### src/rtl/alu_muldiv_seq.sv
// Sequential 16-bit unsigned multiply / restoring divide that borrows the shared
// execute-stage ALU for every add/subtract, one iteration per clock.
module alu_muldiv_seq #(
  parameter int WIDTH = 16,
  parameter int ITER  = 16
) (
  input  logic             clk,
  input  logic             rst_n,
  input  logic             start,
  input  logic             op,
  input  logic [WIDTH-1:0] a,
  input  logic [WIDTH-1:0] b,
  output logic             busy,
  output logic             done,
  output logic [WIDTH-1:0] res_lo,
  output logic [WIDTH-1:0] res_hi,
  output logic             dz,
  output logic [WIDTH-1:0] alu_op1,
  output logic [WIDTH-1:0] alu_op2,
  output logic [2:0]       alu_cmd,
  input  logic [WIDTH-1:0] alu_res
);

  localparam int CNT_W = $clog2(ITER);
  localparam logic [CNT_W-1:0] LAST_CNT = CNT_W'(ITER - 1);
  localparam logic [2:0] CMD_ADD = 3'b000;
  localparam logic [2:0] CMD_SUB = 3'b001;

  typedef enum logic [1:0] {IDLE, RUN, DONE} state_t;

  state_t           state_q, state_d;
  logic [CNT_W-1:0] cnt_q, cnt_d;
  logic             opSel_q, opSel_d;
  // acc doubles as the divide remainder; opA is mc/quotient, opB is mp/divisor
  logic [WIDTH-1:0] acc_q, acc_d;
  logic [WIDTH-1:0] opA_q, opA_d;
  logic [WIDTH-1:0] opB_q, opB_d;
  logic [WIDTH-1:0] resLo_q, resLo_d;
  logic [WIDTH-1:0] resHi_q, resHi_d;
  logic             dz_q, dz_d;
  logic [WIDTH-1:0] shiftedRem;

  always_ff @(posedge clk) begin
    if (!rst_n) begin
      state_q <= IDLE;
      cnt_q   <= '0;
      opSel_q <= 1'b0;
      acc_q   <= '0;
      opA_q   <= '0;
      opB_q   <= '0;
      resLo_q <= '0;
      resHi_q <= '0;
      dz_q    <= 1'b0;
    end else begin
      state_q <= state_d;
      cnt_q   <= cnt_d;
      opSel_q <= opSel_d;
      acc_q   <= acc_d;
      opA_q   <= opA_d;
      opB_q   <= opB_d;
      resLo_q <= resLo_d;
      resHi_q <= resHi_d;
      dz_q    <= dz_d;
    end
  end

  always_comb begin
    state_d    = state_q;
    cnt_d      = cnt_q;
    opSel_d    = opSel_q;
    acc_d      = acc_q;
    opA_d      = opA_q;
    opB_d      = opB_q;
    resLo_d    = resLo_q;
    resHi_d    = resHi_q;
    dz_d       = dz_q;
    alu_op1    = '0;
    alu_op2    = '0;
    alu_cmd    = CMD_ADD;
    shiftedRem = {acc_q[WIDTH-2:0], opA_q[WIDTH-1]};

    case (state_q)
      IDLE, DONE: begin
        if (start) begin
          opSel_d = op;
          if (op && (b == '0)) begin
            state_d = DONE;
            resLo_d = '1;
            resHi_d = a;
            dz_d    = 1'b1;
          end else begin
            state_d = RUN;
            cnt_d   = '0;
            dz_d    = 1'b0;
            acc_d   = '0;
            opA_d   = a;
            opB_d   = b;
          end
        end else begin
          state_d = IDLE;
        end
      end

      RUN: begin
        cnt_d = cnt_q + CNT_W'(1);
        if (!opSel_q) begin
          alu_op1 = acc_q;
          alu_op2 = opA_q;
          alu_cmd = CMD_ADD;
          if (opB_q[0]) acc_d = alu_res;
          opA_d = opA_q << 1;
          opB_d = opB_q >> 1;
        end else begin
          alu_op1 = shiftedRem;
          alu_op2 = opB_q;
          alu_cmd = CMD_SUB;
          if (shiftedRem >= opB_q) begin
            acc_d = alu_res;
            opA_d = {opA_q[WIDTH-2:0], 1'b1};
          end else begin
            acc_d = shiftedRem;
            opA_d = {opA_q[WIDTH-2:0], 1'b0};
          end
        end
        // Results capture the values produced by this final iteration
        if (cnt_q == LAST_CNT) begin
          state_d = DONE;
          resLo_d = opSel_q ? opA_d : acc_d;
          resHi_d = opSel_q ? acc_d : '0;
        end
      end

      default: state_d = IDLE;
    endcase
  end

  assign busy   = (state_q == RUN);
  assign done   = (state_q == DONE);
  assign res_lo = resLo_q;
  assign res_hi = resHi_q;
  assign dz     = dz_q;

endmodule

### config.mk
export PLATFORM = ihp-sg13g2
export DESIGN_NAME = alu_muldiv_seq
export DESIGN_NICKNAME = d
export VERILOG_FILES = /design/src/rtl/alu_muldiv_seq.sv
export SDC_FILE = /design/constraint.sdc
export NUM_CORES = 1
export LEC_CHECK = 0
export BUFFER_PORTS_ARGS = -buffer_cell sg13g2_buf_2
export CORE_MARGIN = 20
export CORE_UTILIZATION = 55
export DETAILED_ROUTE_END_ITERATION = 10
export HOLD_SLACK_MARGIN = 0.06
export PLACE_DENSITY = 0.84
export SYNTH_ARGS = -nofsm -noshare
export SYNTH_HDL_FRONTEND = slang
export SYNTH_SLANG_ARGS = --single-unit
### constraint.sdc
create_clock -name clk -period 4.05 [get_ports clk]
set_input_delay 0.81 -clock clk [delete_from_list [all_inputs] [get_ports clk]]
set_output_delay 0.81 -clock clk [all_outputs]
set_load 0.01 [all_outputs]
### ihp-sg13g2_excerpts/config.mk
# Some lines of ihp-sg13g2/config.mk
# A value set with ?= is a default, which the design's own settings replace.
export DONT_USE_CELLS += \
sg13g2_lgcp_1 \
sg13g2_sighold \
sg13g2_slgcp_1 \
sg13g2_dfrbp_2
export IO_PLACER_V ?= Metal2
export IO_PLACER_H ?= Metal3
export MIN_ROUTING_LAYER    ?= Metal2
export MAX_ROUTING_LAYER    ?= Metal5
### ihp-sg13g2_excerpts/tech.lef
# Some lines of ihp-sg13g2/lef/sg13g2_tech.lef
LAYER Metal1
  TYPE ROUTING ;
  DIRECTION HORIZONTAL ;
  PITCH 0.42 ;
  WIDTH 0.16 ;
END Metal1
LAYER Metal2
  TYPE ROUTING ;
  DIRECTION VERTICAL ;
  PITCH 0.48 ;
  WIDTH 0.20 ;
END Metal2
LAYER Metal3
  TYPE ROUTING ;
  DIRECTION HORIZONTAL ;
  PITCH 0.42 ;
  WIDTH 0.20 ;
END Metal3
LAYER Metal4
  TYPE ROUTING ;
  DIRECTION VERTICAL ;
  PITCH 0.48 ;
  WIDTH 0.20 ;
END Metal4
LAYER Metal5
  TYPE ROUTING ;
  DIRECTION HORIZONTAL ;
  PITCH 0.42 ;
  WIDTH 0.20 ;
END Metal5
# Some lines of ihp-sg13g2/lef/sg13g2_stdcell.lef
SITE CoreSite
  CLASS CORE ;
  SIZE 0.48 BY 3.78 ;
END CoreSite
### ihp-sg13g2_excerpts/setRC.tcl
# Some lines of ihp-sg13g2/setRC.tcl
# Resistance in kohm and capacitance in pF, per um of wire. Final timing uses extracted values instead.
set_layer_rc -layer Metal2 -resistance 2.53519E-03 -capacitance 1.69121E-04
set_layer_rc -layer Metal3 -resistance 1.54329E-03 -capacitance 1.82832E-04
set_layer_rc -layer Metal4 -resistance 6.31424E-04 -capacitance 1.66454E-04
set_layer_rc -layer Metal5 -resistance 6.84051E-04 -capacitance 8.57431E-05
set_wire_rc -signal -resistance 2.07259E-03 -capacitance 1.73072E-04
set_wire_rc -clock -resistance 2.48603E-03 -capacitance 1.44812E-04
### ihp-sg13g2_excerpts/cells.lib
/* Excerpt of the cell library that the flow read, with its values unchanged. It holds, for a
   selection of cell families, the type with the most total area after synthesis of the first run.
   It also covers part of the worst setup path after synthesis of the first run. Some of that path's
   arcs have their delay table, in full. The other tables are samples, cut to their first index
   points. Other cells, attributes and tables are omitted. */
/* ihp-sg13g2/lib/sg13g2_stdcell_typ_1p20V_25C.lib */
library (sg13g2_stdcell_typ_1p20V_25C) {
  delay_model : table_lookup;
  capacitive_load_unit (1,pf);
  leakage_power_unit : "1pW";
  time_unit : "1ns";
  voltage_unit : "1V";
  nom_temperature : 25;
  nom_voltage : 1.2;
  operating_conditions (sg13g2_stdcell_typ_1p20V_25C) {
    process : 1;
    temperature : 25;
    voltage : 1.2;
  }
  power_lut_template (POWER_7x7ds1) {
    variable_1 : input_transition_time;
    variable_2 : total_output_net_capacitance;
  }
  lu_table_template (TIMING_DELAY_7x7ds1) {
    variable_1 : input_net_transition;
    variable_2 : total_output_net_capacitance;
  }
  power_lut_template (passive_POWER_7x1ds1) {
    variable_1 : input_transition_time;
  }
  cell (sg13g2_a21oi_1) {
    area : 9.072;
    cell_leakage_power : 114.477;
    pin (Y) {
      direction : "output";
      function : "!((A1*A2)+B1)";
    }
    pin (A1) {
      direction : "input";
      capacitance : 0.00301392;
    }
    pin (A2) {
      direction : "input";
      capacitance : 0.00304949;
    }
    pin (B1) {
      direction : "input";
      capacitance : 0.00287829;
    }
  }
  cell (sg13g2_and4_1) {
    area : 14.5152;
    pin (X) {
      direction : "output";
      function : "(A*B*C*D)";
      timing () {
        related_pin : "D";
        timing_sense : positive_unate;
        timing_type : combinational;
        cell_rise (TIMING_DELAY_7x7ds1) {
          index_1 ("0.0186, 0.0966, 0.174, 0.3294, 0.6408, 1.263, 2.5074");
          index_2 ("0.001, 0.0234, 0.039, 0.0648, 0.108, 0.18, 0.3");
          values ( \
            "0.139669, 0.222515, 0.268042, 0.340424, 0.460277, 0.659686, 0.992166", \
            "0.167619, 0.250848, 0.296248, 0.368772, 0.488779, 0.688332, 1.02136", \
            "0.188147, 0.272422, 0.317811, 0.390374, 0.51056, 0.710065, 1.04319", \
            "0.219707, 0.306693, 0.352879, 0.425586, 0.545731, 0.74549, 1.07782", \
            "0.266848, 0.358678, 0.406037, 0.478739, 0.599117, 0.799065, 1.13135", \
            "0.328531, 0.433812, 0.482444, 0.556144, 0.67682, 0.876498, 1.209", \
            "0.406744, 0.535035, 0.590055, 0.667628, 0.790693, 0.991839, 1.32368" \
          );
        }
      }
    }
    pin (A) {
      direction : "input";
      capacitance : 0.00236977;
    }
    pin (B) {
      direction : "input";
      capacitance : 0.00249579;
    }
    pin (C) {
      direction : "input";
      capacitance : 0.00249119;
    }
    pin (D) {
      direction : "input";
      capacitance : 0.00249915;
    }
  }
  cell (sg13g2_dfrbpq_1) {
    area : 48.9888;
    cell_leakage_power : 510.516;
    pin (Q) {
      direction : "output";
      function : "IQ";
    }
    pin (CLK) {
      direction : "input";
      capacitance : 0.00276968;
      internal_power () {
        rise_power (passive_POWER_7x1ds1) {
          index_1 ("0.0186, 0.0966, 0.174");
          values ( \
            "0.0110468, 0.0106605, 0.0106869" \
          );
        }
      }
    }
    pin (D) {
      direction : "input";
      capacitance : 0.00141962;
    }
    pin (RESET_B) {
      direction : "input";
      capacitance : 0.00508666;
    }
    ff (IQ,IQN) {
      clear : "RESET_B'";
      clocked_on : "CLK";
      next_state : "D";
    }
  }
  cell (sg13g2_nand2_1) {
    area : 7.2576;
    cell_leakage_power : 81.2456;
    pin (Y) {
      direction : "output";
      function : "!(A*B)";
      internal_power () {
        related_pin : "B";
        rise_power (POWER_7x7ds1) {
          index_1 ("0.0186, 0.0966, 0.174");
          index_2 ("0.001, 0.0234");
          values ( \
            "0.00191815, 0.00206323", \
            "0.00176814, 0.00192937", \
            "0.00188254, 0.00186873" \
          );
        }
      }
    }
    pin (A) {
      direction : "input";
      capacitance : 0.00288593;
    }
    pin (B) {
      direction : "input";
      capacitance : 0.00297812;
    }
  }
  cell (sg13g2_nand2b_1) {
    area : 9.072;
    pin (Y) {
      direction : "output";
      function : "!(!A_N*B)";
      timing () {
        related_pin : "B";
        timing_sense : negative_unate;
        timing_type : combinational;
        cell_fall (TIMING_DELAY_7x7ds1) {
          index_1 ("0.0186, 0.0966, 0.174, 0.3294, 0.6408, 1.263, 2.5074");
          index_2 ("0.001, 0.0234, 0.039, 0.0648, 0.108, 0.18, 0.3");
          values ( \
            "0.0378554, 0.132506, 0.196462, 0.302053, 0.478916, 0.773413, 1.26427", \
            "0.0611691, 0.167966, 0.232847, 0.338875, 0.515902, 0.81089, 1.30158", \
            "0.0754259, 0.198831, 0.266945, 0.37446, 0.551809, 0.846785, 1.33795", \
            "0.0940075, 0.24977, 0.326231, 0.441276, 0.622631, 0.918241, 1.40941", \
            "0.118875, 0.329258, 0.423382, 0.556032, 0.754215, 1.0608, 1.55492", \
            "0.15409, 0.447406, 0.570418, 0.737968, 0.97323, 1.31611, 1.83709", \
            "0.205912, 0.609021, 0.783527, 1.00924, 1.31097, 1.72908, 2.32408" \
          );
        }
      }
    }
    pin (A_N) {
      direction : "input";
      capacitance : 0.00224218;
    }
    pin (B) {
      direction : "input";
      capacitance : 0.00302537;
    }
  }
  cell (sg13g2_nor2_1) {
    area : 7.2576;
    pin (Y) {
      direction : "output";
      function : "!(A+B)";
      timing () {
        related_pin : "A";
        timing_sense : negative_unate;
        timing_type : combinational;
        cell_rise (TIMING_DELAY_7x7ds1) {
          index_1 ("0.0186, 0.0966, 0.174, 0.3294, 0.6408, 1.263, 2.5074");
          index_2 ("0.001, 0.0234, 0.039, 0.0648, 0.108, 0.18, 0.3");
          values ( \
            "0.0419479, 0.172917, 0.262696, 0.410879, 0.65908, 1.07259, 1.76256", \
            "0.0656106, 0.20404, 0.294121, 0.442904, 0.691418, 1.10509, 1.79543", \
            "0.078468, 0.231196, 0.322426, 0.471306, 0.720053, 1.13415, 1.82326", \
            "0.0942048, 0.278964, 0.376611, 0.528871, 0.778382, 1.19248, 1.88214", \
            "0.113173, 0.354733, 0.468592, 0.635964, 0.89528, 1.31255, 2.0027", \
            "0.138483, 0.462657, 0.607311, 0.806095, 1.09842, 1.54006, 2.23976", \
            "0.171975, 0.607649, 0.801928, 1.06065, 1.41535, 1.92632, 2.68189" \
          );
        }
      }
    }
    pin (A) {
      direction : "input";
      capacitance : 0.00304068;
    }
    pin (B) {
      direction : "input";
      capacitance : 0.00291906;
    }
  }
  cell (sg13g2_o21ai_1) {
    area : 9.072;
    cell_leakage_power : 126.64;
    pin (Y) {
      direction : "output";
      function : "!((A1+A2)*B1)";
    }
    pin (A1) {
      direction : "input";
      capacitance : 0.00337155;
    }
    pin (A2) {
      direction : "input";
      capacitance : 0.0033406;
    }
    pin (B1) {
      direction : "input";
      capacitance : 0.00320963;
    }
  }
}
# The excerpt's cells in the synthesized netlist of the first run

Instances and area:

| library cell                  | count | area of all instances (sq um) |
|---|---|---|
| dfrbpq_1                      | 88    | 4311.0 |
| nand2_1                       | 155   | 1124.9 |
| a21oi_1                       | 118   | 1070.5 |
| o21ai_1                       | 81    | 734.8 |
| nor2_1                        | 80    | 580.6 |
| nand2b_1                      | 13    | 117.9 |
| and4_1                        | 1     | 14.5 |
| types not in the excerpt (30) | 270   | 3179.9 |
| total                         | 806   | 11134.2 |

# Cell delays on the worst setup path before layout of the first run

OpenSTA, ideal clock, no wires.

Path type: input to register
Arrival at the input port: 0.8100 ns

Arc by arc:

| library cell | pins  | edges      | input slew (ns) | fanout | output load (pF) | cell delay (ns) |
|---|---|---|---|---|---|---|
| or4_1        | A->X  | fall->fall | 0.0000          | 1      | 0.0027           | 0.1868 |
| nor4_1       | D->Y  | fall->rise | 0.0412          | 1      | 0.0026           | 0.0971 |
| and4_1       | D->X  | rise->rise | 0.1080          | 1      | 0.0027           | 0.1768 |
| buf_2        | A->X  | rise->rise | 0.0384          | 5      | 0.0145           | 0.0863 |
| nand2b_1     | B->Y  | rise->fall | 0.0419          | 1      | 0.0030           | 0.0536 |
| a21oi_1      | A2->Y | fall->rise | 0.0349          | 2      | 0.0050           | 0.0842 |
| buf_2        | A->X  | rise->rise | 0.0695          | 10     | 0.0334           | 0.1305 |
| buf_4        | A->X  | rise->rise | 0.0788          | 10     | 0.0308           | 0.1277 |
| buf_4        | A->X  | rise->rise | 0.0494          | 10     | 0.0295           | 0.1108 |
| nor2_1       | B->Y  | rise->fall | 0.0472          | 1      | 0.0031           | 0.0354 |
| nor2_1       | A->Y  | fall->rise | 0.0293          | 1      | 0.0014           | 0.0476 |

Data arrival time: 1.9469 ns
Data required time: 3.9286 ns
Slack: 1.9817 ns

==> results.yml, run 1 <==
floorplan:
  core_sq_um: 19300
  tap_cells: 0
  fp.dieArea_sq_um: 33200
  num_rows: 36
  fp.dieH_microns: 182
  initial_core_util: 0.576
  fp.dieW_microns: 182
  ios: 122
layout:
  area_delta_synth_final_pct: 19.8
  fillers: 1000
  drive_gt1_frac: 0.139
  nets: 1088
  n_antenna_cell: 0
  multi_input_area_sq_um: 5790
  layoutNonFillerInstCount: 1042
  seq_area_sq_um: 4310
synth:
  netlist_instances: 806
  synth_flop_cell: "dfrbpq_1"
  yosys.cell_types.count: 37
  synth_area_sq_um: 11100
  ys_seq_elements: 88
  synth.yosys.seq_area_share: 0.387
  ys_warn_count: 1
  syn_avg_cell_area_sq_um: 13.8
clocking:
  cts_tree: "done"
  cts.htree.levels: 4
  cts_setup_buffers: 0
  cts_inserted_buffers: 17
  ctsHoldBuffers: 0
  clk_pin_slew_ns: 0.03
  clk_path_buf_depth: 2
  clk_latency_ns: 0.30
  cts-root-buf: "buf_8"
  clkSinkCount: 88
  cts.repair.resized: 0
timing:
  maxSlewViolCount: 0
  fin_crit_sh: 0.643
  min_period_ns: 2.61
  worst-slew-pin-transition_ns: 0.394
  drv_fanout: 1
  holdWs_ns: 0.308
  rsz0062_at_grt: "no"
  slew_headroom: 0.843
  setup_viol: 0
  hold_viol: 0
  fmax_mhz: 384
  skew_ns: 0.0163
  setup_tns_ns: 0
  fin_ws_ns: 1.44
worst_setup_path:
  ff2ff_path_depth: 11
  crit_arrival_ns: 2.77
  cp_common_cell: "buf_1"
  reg2reg_slack_ns: 1.91
  crit_end: "res_hi[9]$_SDFFE_PN0P_"
  cp_slowest_cell: "and4_1"
  worstSetupStartpointType: "input pin"
  startpoint: "b[6]"
  crit_chain: "buf_2 > or4_1 > nor4_1 > and4_1 > nand2b_1 > a21oi_1 > buf_1 > buf_1 > buf_1 > buf_1 > nor2b_1 > o21ai_1 > o21ai_1"
  critPathMaxStageDelay_ns: 0.30
  critPathRequiredTime_ns: 4.22
  path_buf_inv: 5
  rr_startpoint: "state_q[0]$_SDFFE_PN0P_"
  worstReg2RegEnd: "res_hi[9]$_SDFFE_PN0P_"
  path_max_fanout: 8
  critPathKind: "in2reg"
  critPathCaptureType: "flip-flop"
  crit_family: "simple AND/OR/NAND/NOR gates"
  crit_cells: 13
job:
  maxCapViolCount: 0
placed_design:
  hpwlAfterDp_mm: 22.2
  place_congestion: 0.559
  dp_slack_ns: 1.17
  io_buffers: 119
  dp_cells: 1017
routing:
  firstDrtPassIters: 5
  first_iter_violations: 463
  avgRoutedWirePerCell_microns: 27.0
  routed_wl_mm: 28.1
  drc: 0
  vias_per_cell: 6.19
  vias: 6454
  postRouteAntennaNets: 0
status:
  status: "finished with violations"
  violations: "fanout limit"
pwr:
  ir_drop_v: 0.00400
  pwr-share-comb: 0.119
  p_sw_frac: 0.208
  intPower_uw: 1910
  p_per_area_nw_per_um2: 181
  netSwitchingPower_uw: 502
  clkPwrFrac: 0.367
  power_uw: 2420
  pwr-share-seq: 0.514
  p_leak_uw: 0.439
grt:
  grt_usage: 0.112
  grt_pass1_wl_mm: 42.3
  grt_pass1_vias: 6094
  grt_max_degree: 17
  grt-ovfl-total: 0
  antenna_found_initial: 0
min_path:
  hold_path.class: "reg2reg"
  hold_depth: 2
stage by stage:
stage,util,instance area [sq um]
2_1_floorplan,-,11800
3_3_place_gp,0.649,12500
4_1_cts,0.690,13300
6_report,0.690,13300
5_1_grt,0.690,13300
3_5_place_dp,0.649,12500
worst min path at each step:
stage / slack, ns / from / end
final: 0.31 / res_lo[6]$_SDFFE_PN0P_ / res_lo[6]$_SDFFE_PN0P_
after global placement: 0.30 / res_lo[3]$_SDFFE_PN0P_ / res_lo[3]$_SDFFE_PN0P_
after CTS: 0.31 / res_lo[6]$_SDFFE_PN0P_ / res_lo[6]$_SDFFE_PN0P_
after floorplan: 0.30 / cnt_q[2]$_SDFFE_PN0P_ / cnt_q[2]$_SDFFE_PN0P_
after global routing: 0.32 / res_lo[4]$_SDFFE_PN0P_ / res_lo[4]$_SDFFE_PN0P_
after detailed placement: 0.30 / res_lo[3]$_SDFFE_PN0P_ / res_lo[3]$_SDFFE_PN0P_
per-layer routing:
layer | share of wire | global-route usage | vias up | wire, microns
Metal5 | 0.00057 | 0 | - | 16
Metal3 | 0.45 | 0.175 | 322 | 12600
Metal4 | 0.069 | 0.00498 | 3 | 1940
Metal2 | 0.48 | 0.281 | 2936 | 13600
Metal1 | - | - | 3193 | -
cells in the final DEF (no fill, tap or decap), types with 3 or more instances in the layout:
cell      synthesis  final
a21oi_1         118    118
a221oi_1         21     21
a22oi_1          20     20
and2_1           13     13
and3_1           34     34
buf_1            47     85
buf_16            1     16
buf_2            11    119
dfrbpq_1         88     88
inv_1            16     24
mux2_1           27     27
nand2_1         155    155
nand2b_1         13     13
nor2_1           80     80
nor2b_1          28     28
nor3_1            3      3
nor4_1            5      5
o21ai_1          81     81
tiehi             1     88
logic make-up (layout without fill, tap and decap cells):
logic type,after synthesis,after routing,share of synthesized area
other cells,2,90,0.00130
xor+xnor,4,4,0.00521
mux,28,28,0.0458
buf+inv,98,246,0.0914
flops,88,88,0.387
compound gates,242,242,0.211
simple gates,344,344,0.258
synthesized netlist by cell type (3+ instances only):
| library cell | count | area (sq um) |
|---|---|---|
| nand2_1 | 155 | 1120 |
| a21oi_1 | 118 | 1070 |
| dfrbpq_1 | 88 | 4310 |
| o21ai_1 | 81 | 735 |
| nor2_1 | 80 | 581 |
| buf_1 | 47 | 341 |
| and3_1 | 34 | 432 |
| nor2b_1 | 28 | 254 |
| mux2_1 | 27 | 490 |
| a221oi_1 | 21 | 305 |
| a22oi_1 | 20 | 217 |
| inv_1 | 16 | 87.1 |
| and2_1 | 13 | 118 |
| buf_8 | 13 | 307 |
| nand2b_1 | 13 | 118 |
| buf_2 | 11 | 99.8 |
| buf_4 | 8 | 116 |
| nor4_1 | 5 | 54.4 |
| nor3_1 | 3 | 27.2 |
area by class of cell:
class / count / share of cell area
multi-input cells: 618 / 0.434
flip-flops and latches: 88 / 0.323
repair buffers: 204 / 0.127
clock buffers: 17 / 0.0562
tie cells: 90 / 0.0490
inverters: 17 / 0.00707
clock inverters: 8 / 0.00326
power by group through the flow:
| stage | clock [uW] | sequential (uW) | combinational, uW |
|---|---|---|---|
| CTS | 892 | 1240 | 280 |
| global route | 926 | 1240 | 315 |
| finish | 887 | 1240 | 288 |
| global placement | 0 | 1250 | 274 |
| detailed placement | 0 | 1250 | 277 |
| floorplan | 0 | 1240 | 223 |
sequential cells by signal (all words and copies together), names as in the netlist:
| name | cells |
|---|---|
| acc_q | 16 |
| res_lo | 16 |
| res_hi | 16 |
| opA_q | 16 |
| cnt_q | 4 |
| state_q | 2 |
| dz | 1 |
| opSel_q | 1 |
| opB_q | 16 |
worst min-delay path, stage by stage, from the launching register on:
cell and delay, ns:
dfrbpq_1 0.18, nor2_1 0.06, nor2_1 0.04
Note: power is estimated with default switching activity, not from simulation.
==> run 2, diff against run 1 <==
Settings changed: CORE_UTILIZATION 55 to 52.
Clock period 4.05 ns to 2.15 ns, I/O delays scaled along.
==> results.yml, run 2 (same netlist as run 1, synthesis figures left out) <==
layout:
  utilization: 0.641
  postLayoutCellArea_sq_um: 13400
  fillers: 1119
  layout_common_cells: "nand2_1 (155), buf_2 (120), a21oi_1 (118), buf_1 (93)"
  nets: 1098
  layoutNonFillerInstCount: 1052
  drive_gt1_frac: 0.140
  final_common_cell: "nand2_1"
  n_antenna_cell: 0
  area_delta_synth_final_pct: 20.6
grt:
  grt_usage: 0.110
  antenna_found_initial: 0
  grt_max_degree: 17
  grt_pass1_wl_mm: 42.4
  grt-ovfl-total: 0
  grt_pass1_vias: 6166
timing:
  fin_crit_sh: 0.941
  maxSlewViolCount: 0
  hold_viol: 0
  rsz0062_at_grt: "no"
  fmax_mhz: 494
  setup_tns_ns: 0
  min_period_ns: 2.02
  setup_viol: 0
  slew_headroom: 0.843
  worst-slew-pin-transition_ns: 0.393
  skew_ns: 0.00973
  drv_fanout: 1
floorplan:
  tap_cells: 0
  num_rows: 38
  core_sq_um: 21000
  fp.dieArea_sq_um: 34700
  fp.dieW_microns: 186
  initial_core_util: 0.531
  ios: 122
  fp.dieH_microns: 186
routing:
  first_iter_violations: 393
  firstDrtPassIters: 5
  avgRoutedWirePerCell_microns: 27.0
  postRouteAntennaNets: 0
  routed_wl_mm: 28.4
  vias: 6288
  vias_per_cell: 5.98
  drc: 0
  wl_metal4_mm: 2.10
  metal3_length_mm: 12.8
  wirelength_metal2_mm: 13.5
worst_setup_path:
  cp_common_cell: "buf_1"
  critPathKind: "reg2out"
  crit_arrival_ns: 1.59
  cp_slowest_cell: "dfrbpq_1"
  path_max_fanout: 8
  worstSetupStartpointType: "flip-flop"
  critPathRequiredTime_ns: 1.72
  critPathCaptureType: "primary output"
  path_buf_inv: 5
  critPathMaxStageDelay_ns: 0.23
  crit_family: "buffers and inverters"
  crit_chain: "nand2b_1 > buf_1 > buf_1 > buf_1 > buf_1 > a21oi_1 > buf_2"
placed_design:
  placed_area_sq_um: 12600
  io_buffers: 119
  place_congestion: 0.547
  hpwlAfterDp_mm: 23.0
  dp_cells: 1027
clocking:
  clkSinkCount: 88
  cts_tree: "done"
  clk_path_buf_depth: 2
  cts_inserted_buffers: 17
  cts_setup_buffers: 0
  cts-root-buf: "buf_8"
  clk_latency_ns: 0.30
  cts.repair.resized: 0
  cts.htree.levels: 4
  ctsHoldBuffers: 0
  clk_pin_slew_ns: 0.03
status:
  status: "finished with violations"
  violations: "fanout limit"
job:
  maxCapViolCount: 0
min_path:
  hold_path.class: "reg2reg"
pwr:
  p_per_area_nw_per_um2: 338
  p_leak_uw: 0.536
  ir_drop_v: 0.00681
  power_uw: 4540
[run 2: cell types whose count changed in the layout (fill, tap and decap cells not counted), sizes merged]
cell / before / now
buf: 221 / 231
[run 2: tightest hold or removal path: cells and delay by family, from the launching register on]
kind,cells,cell delay (ns)
DFF,1,0.17
and+or+nand+nor,2,0.10
[run 2: final timing paths]
| check | from | end | slack, ns | cells past startpoint |
|---|---|---|---|---|
| worst max register to register | opB_q[9]$_SDFFE_PN0P_ | res_hi[13]$_SDFFE_PN0P_ | 0.29 | 10 |
| worst min register to register | res_lo[14]$_SDFFE_PN0P_ | res_lo[14]$_SDFFE_PN0P_ | 0.31 | 2 |
| worst min-delay path | res_lo[14]$_SDFFE_PN0P_ | res_lo[14]$_SDFFE_PN0P_ | 0.31 | 2 |
| worst max-delay path | state_q[0]$_SDFFE_PN0P_ | alu_op2[2] | 0.13 | 7 |
[run 2: metrics by stage]
| step | worst slack (ns) | hold slack, ns |
|---|---|---|
| after floorplan | 0.462 | 0.296 |
| after global placement | 0.116 | 0.298 |
| after detailed placement | 0.0872 | 0.301 |
| after CTS | 0.132 | 0.309 |
| after global routing | 0.00168 | 0.323 |
| final | 0.127 | 0.307 |
[run 2: routing by layer]
metal,global-route usage,vias up,share of wire
Metal5,0,-,0.00081
Metal4,0.00970,3,0.074
Metal3,0.174,257,0.45
Metal2,0.269,2813,0.47
Metal1,-,3215,-
[run 2: where the power goes]
group | total, uW | internal (uW) | switching, uW
logic | 552 | 197 | 355
clock network | 1650 | 1120 | 529
registers | 2340 | 2290 | 51.7
total | 4540 | 3610 | 936
[run 2: layout make-up]
type / count / area, sq um / area share
multi-input combinational: 618 / 5790 / 0.431
sequential: 88 / 4310 / 0.321
timing repair buffer: 214 / 1790 / 0.133
clock buffer: 17 / 749 / 0.0558
tie: 90 / 653 / 0.0486
inverter: 17 / 94.3 / 0.00703
clock inverter: 8 / 43.5 / 0.00324
==> run 3, diff against run 2 <==
Settings changed: CORE_UTILIZATION 52 to 50, PLACE_DENSITY 0.84 to 0.81, SLEW_MARGIN set to 20.
==> results.yml, run 3 (same netlist as run 1, synthesis figures left out) <==
routing:
  postRouteAntennaNets: 0
  avgRoutedWirePerCell_microns: 26.9
  vias: 6366
  firstDrtPassIters: 5
  drc: 0
  vias_per_cell: 6.02
  routed_wl_mm: 28.5
  first_iter_violations: 402
placed_design:
  io_buffers: 119
  dp_slack_ns: 0.102
  hpwlAfterDp_mm: 23.0
  place_congestion: 0.545
worst_setup_path:
  path_max_fanout: 8
  worstReg2RegEnd: "acc_q[14]$_SDFFE_PN0P_"
  worstSetupStartpointType: "flip-flop"
  crit_end: "alu_op1[6]"
  critPathKind: "reg2out"
  critPathCaptureType: "primary output"
  ff2ff_path_depth: 9
  startpoint: "state_q[0]$_SDFFE_PN0P_"
  critPathRequiredTime_ns: 1.72
  rr_startpoint: "acc_q[8]$_SDFFE_PN0P_"
  crit_arrival_ns: 1.55
  reg2reg_slack_ns: 0.21
clocking:
  cts-root-buf: "buf_8"
  cts_tree: "done"
  cts_inserted_buffers: 17
  cts.repair.resized: 0
  clk_latency_ns: 0.30
  cts.htree.levels: 4
  clk_path_buf_depth: 2
  cts_setup_buffers: 0
  clkSinkCount: 88
  clk_pin_slew_ns: 0.03
  ctsHoldBuffers: 0
layout:
  n_antenna_cell: 0
  layout_common_cells: "nand2_1 (155), buf_2 (125), a21oi_1 (118), buf_1 (93)"
  nets: 1103
  utilization: 0.630
  final_common_cell: "nand2_1"
  drive_gt1_frac: 0.144
  fillers: 1173
  area_delta_synth_final_pct: 21.0
status:
  violations: "fanout limit"
  status: "finished with violations"
timing:
  worst-slew-pin-transition_ns: 0.390
  maxSlewViolCount: 0
  setup_viol: 0
  fin_crit_sh: 0.919
  skew_ns: 0.00906
  setup_tns_ns: 0
  hold_viol: 0
  fmax_mhz: 506
  drv_fanout: 1
  rsz0062_at_grt: "no"
  slew_headroom: 0.844
  min_period_ns: 1.98
  fin_ws_ns: 0.173
grt:
  grt_usage: 0.106
  grt_pass1_vias: 6205
  antenna_found_initial: 0
  top_usage_layer: "Metal2"
  grt-ovfl-total: 0
  use_metal3: 0.171
  metal4_usage: 0.00545
  grt_max_degree: 17
  use_metal2: 0.258
  grt_pass1_wl_mm: 43.0
floorplan:
  num_rows: 38
  core_sq_um: 21400
  fp.dieArea_sq_um: 35800
  fp.dieW_microns: 189
  tap_cells: 0
  fp.dieH_microns: 189
  initial_core_util: 0.521
  ios: 122
pwr:
  ir_drop_v: 0.0133
  p_per_area_nw_per_um2: 338
  p_leak_uw: 0.556
job:
  maxCapViolCount: 0
min_path:
  hold_path.class: "reg2reg"
## run 3: cell types whose count changed in the layout (fill, tap and decap cells not counted), sizes merged
cell / delta
buf: +5
## run 3: where the power goes
group	switching [uW]	internal [uW]
clock	531	1120
combinational	355	202
sequential	50.9	2290
## run 3: how the worst min path moves through the flow
stage | depth (start not counted) | startpoint | endpoint | slack [ns]
2_1_floorplan | 2 | cnt_q[2]$_SDFFE_PN0P_ | cnt_q[2]$_SDFFE_PN0P_ | 0.30
3_5_place_dp | 2 | res_lo[12]$_SDFFE_PN0P_ | res_lo[12]$_SDFFE_PN0P_ | 0.30
6_report | 2 | res_lo[10]$_SDFFE_PN0P_ | res_lo[10]$_SDFFE_PN0P_ | 0.31
4_1_cts | 3 | op | opSel_q$_SDFFE_PN0P_ | 0.30
3_3_place_gp | 2 | res_lo[3]$_SDFFE_PN0P_ | res_lo[3]$_SDFFE_PN0P_ | 0.30
5_1_grt | 3 | op | opSel_q$_SDFFE_PN0P_ | 0.32
## run 3: worst max-delay path, cell delays in order (launching register included)
cell,delay (ns)
dfrbpq_1,0.23
nand2b_1,0.18
buf_1,0.18
buf_1,0.18
buf_1,0.14
buf_1,0.15
a21oi_1,0.10
buf_2,0.10
## run 3: final cells by class
type                            count  area [sq um]  area share
Clock buffer                       17           749      0.0556
Clock inverter                      8          43.5     0.00323
Inverter                           17          94.3     0.00700
Multi-Input combinational cell    618          5790       0.430
Sequential cell                    88          4310       0.320
Tie cell                           90           653      0.0485
Timing Repair Buffer              219          1830       0.136
## run 3: per-layer routing
| metal | vias up | part of all wire | routed length [microns] |
|---|---|---|---|
| Metal5 | - | 0.0036 | 102 |
| Metal4 | 10 | 0.064 | 1830 |
| Metal3 | 282 | 0.45 | 12900 |
| Metal2 | 2853 | 0.48 | 13700 |
| Metal1 | 3221 | - | - |
## run 3: stage by stage
step	instance area (sq um)	power [uW]	std cells	hold slack, ns
final	13500	4550	1057	0.305
after global routing	13500	4680	1057	0.320
after CTS	13500	4550	1057	0.303
after detailed placement	12700	2890	1032	0.301
after global placement	12700	2880	1032	0.298
after floorplan	11800	2750	894	0.296
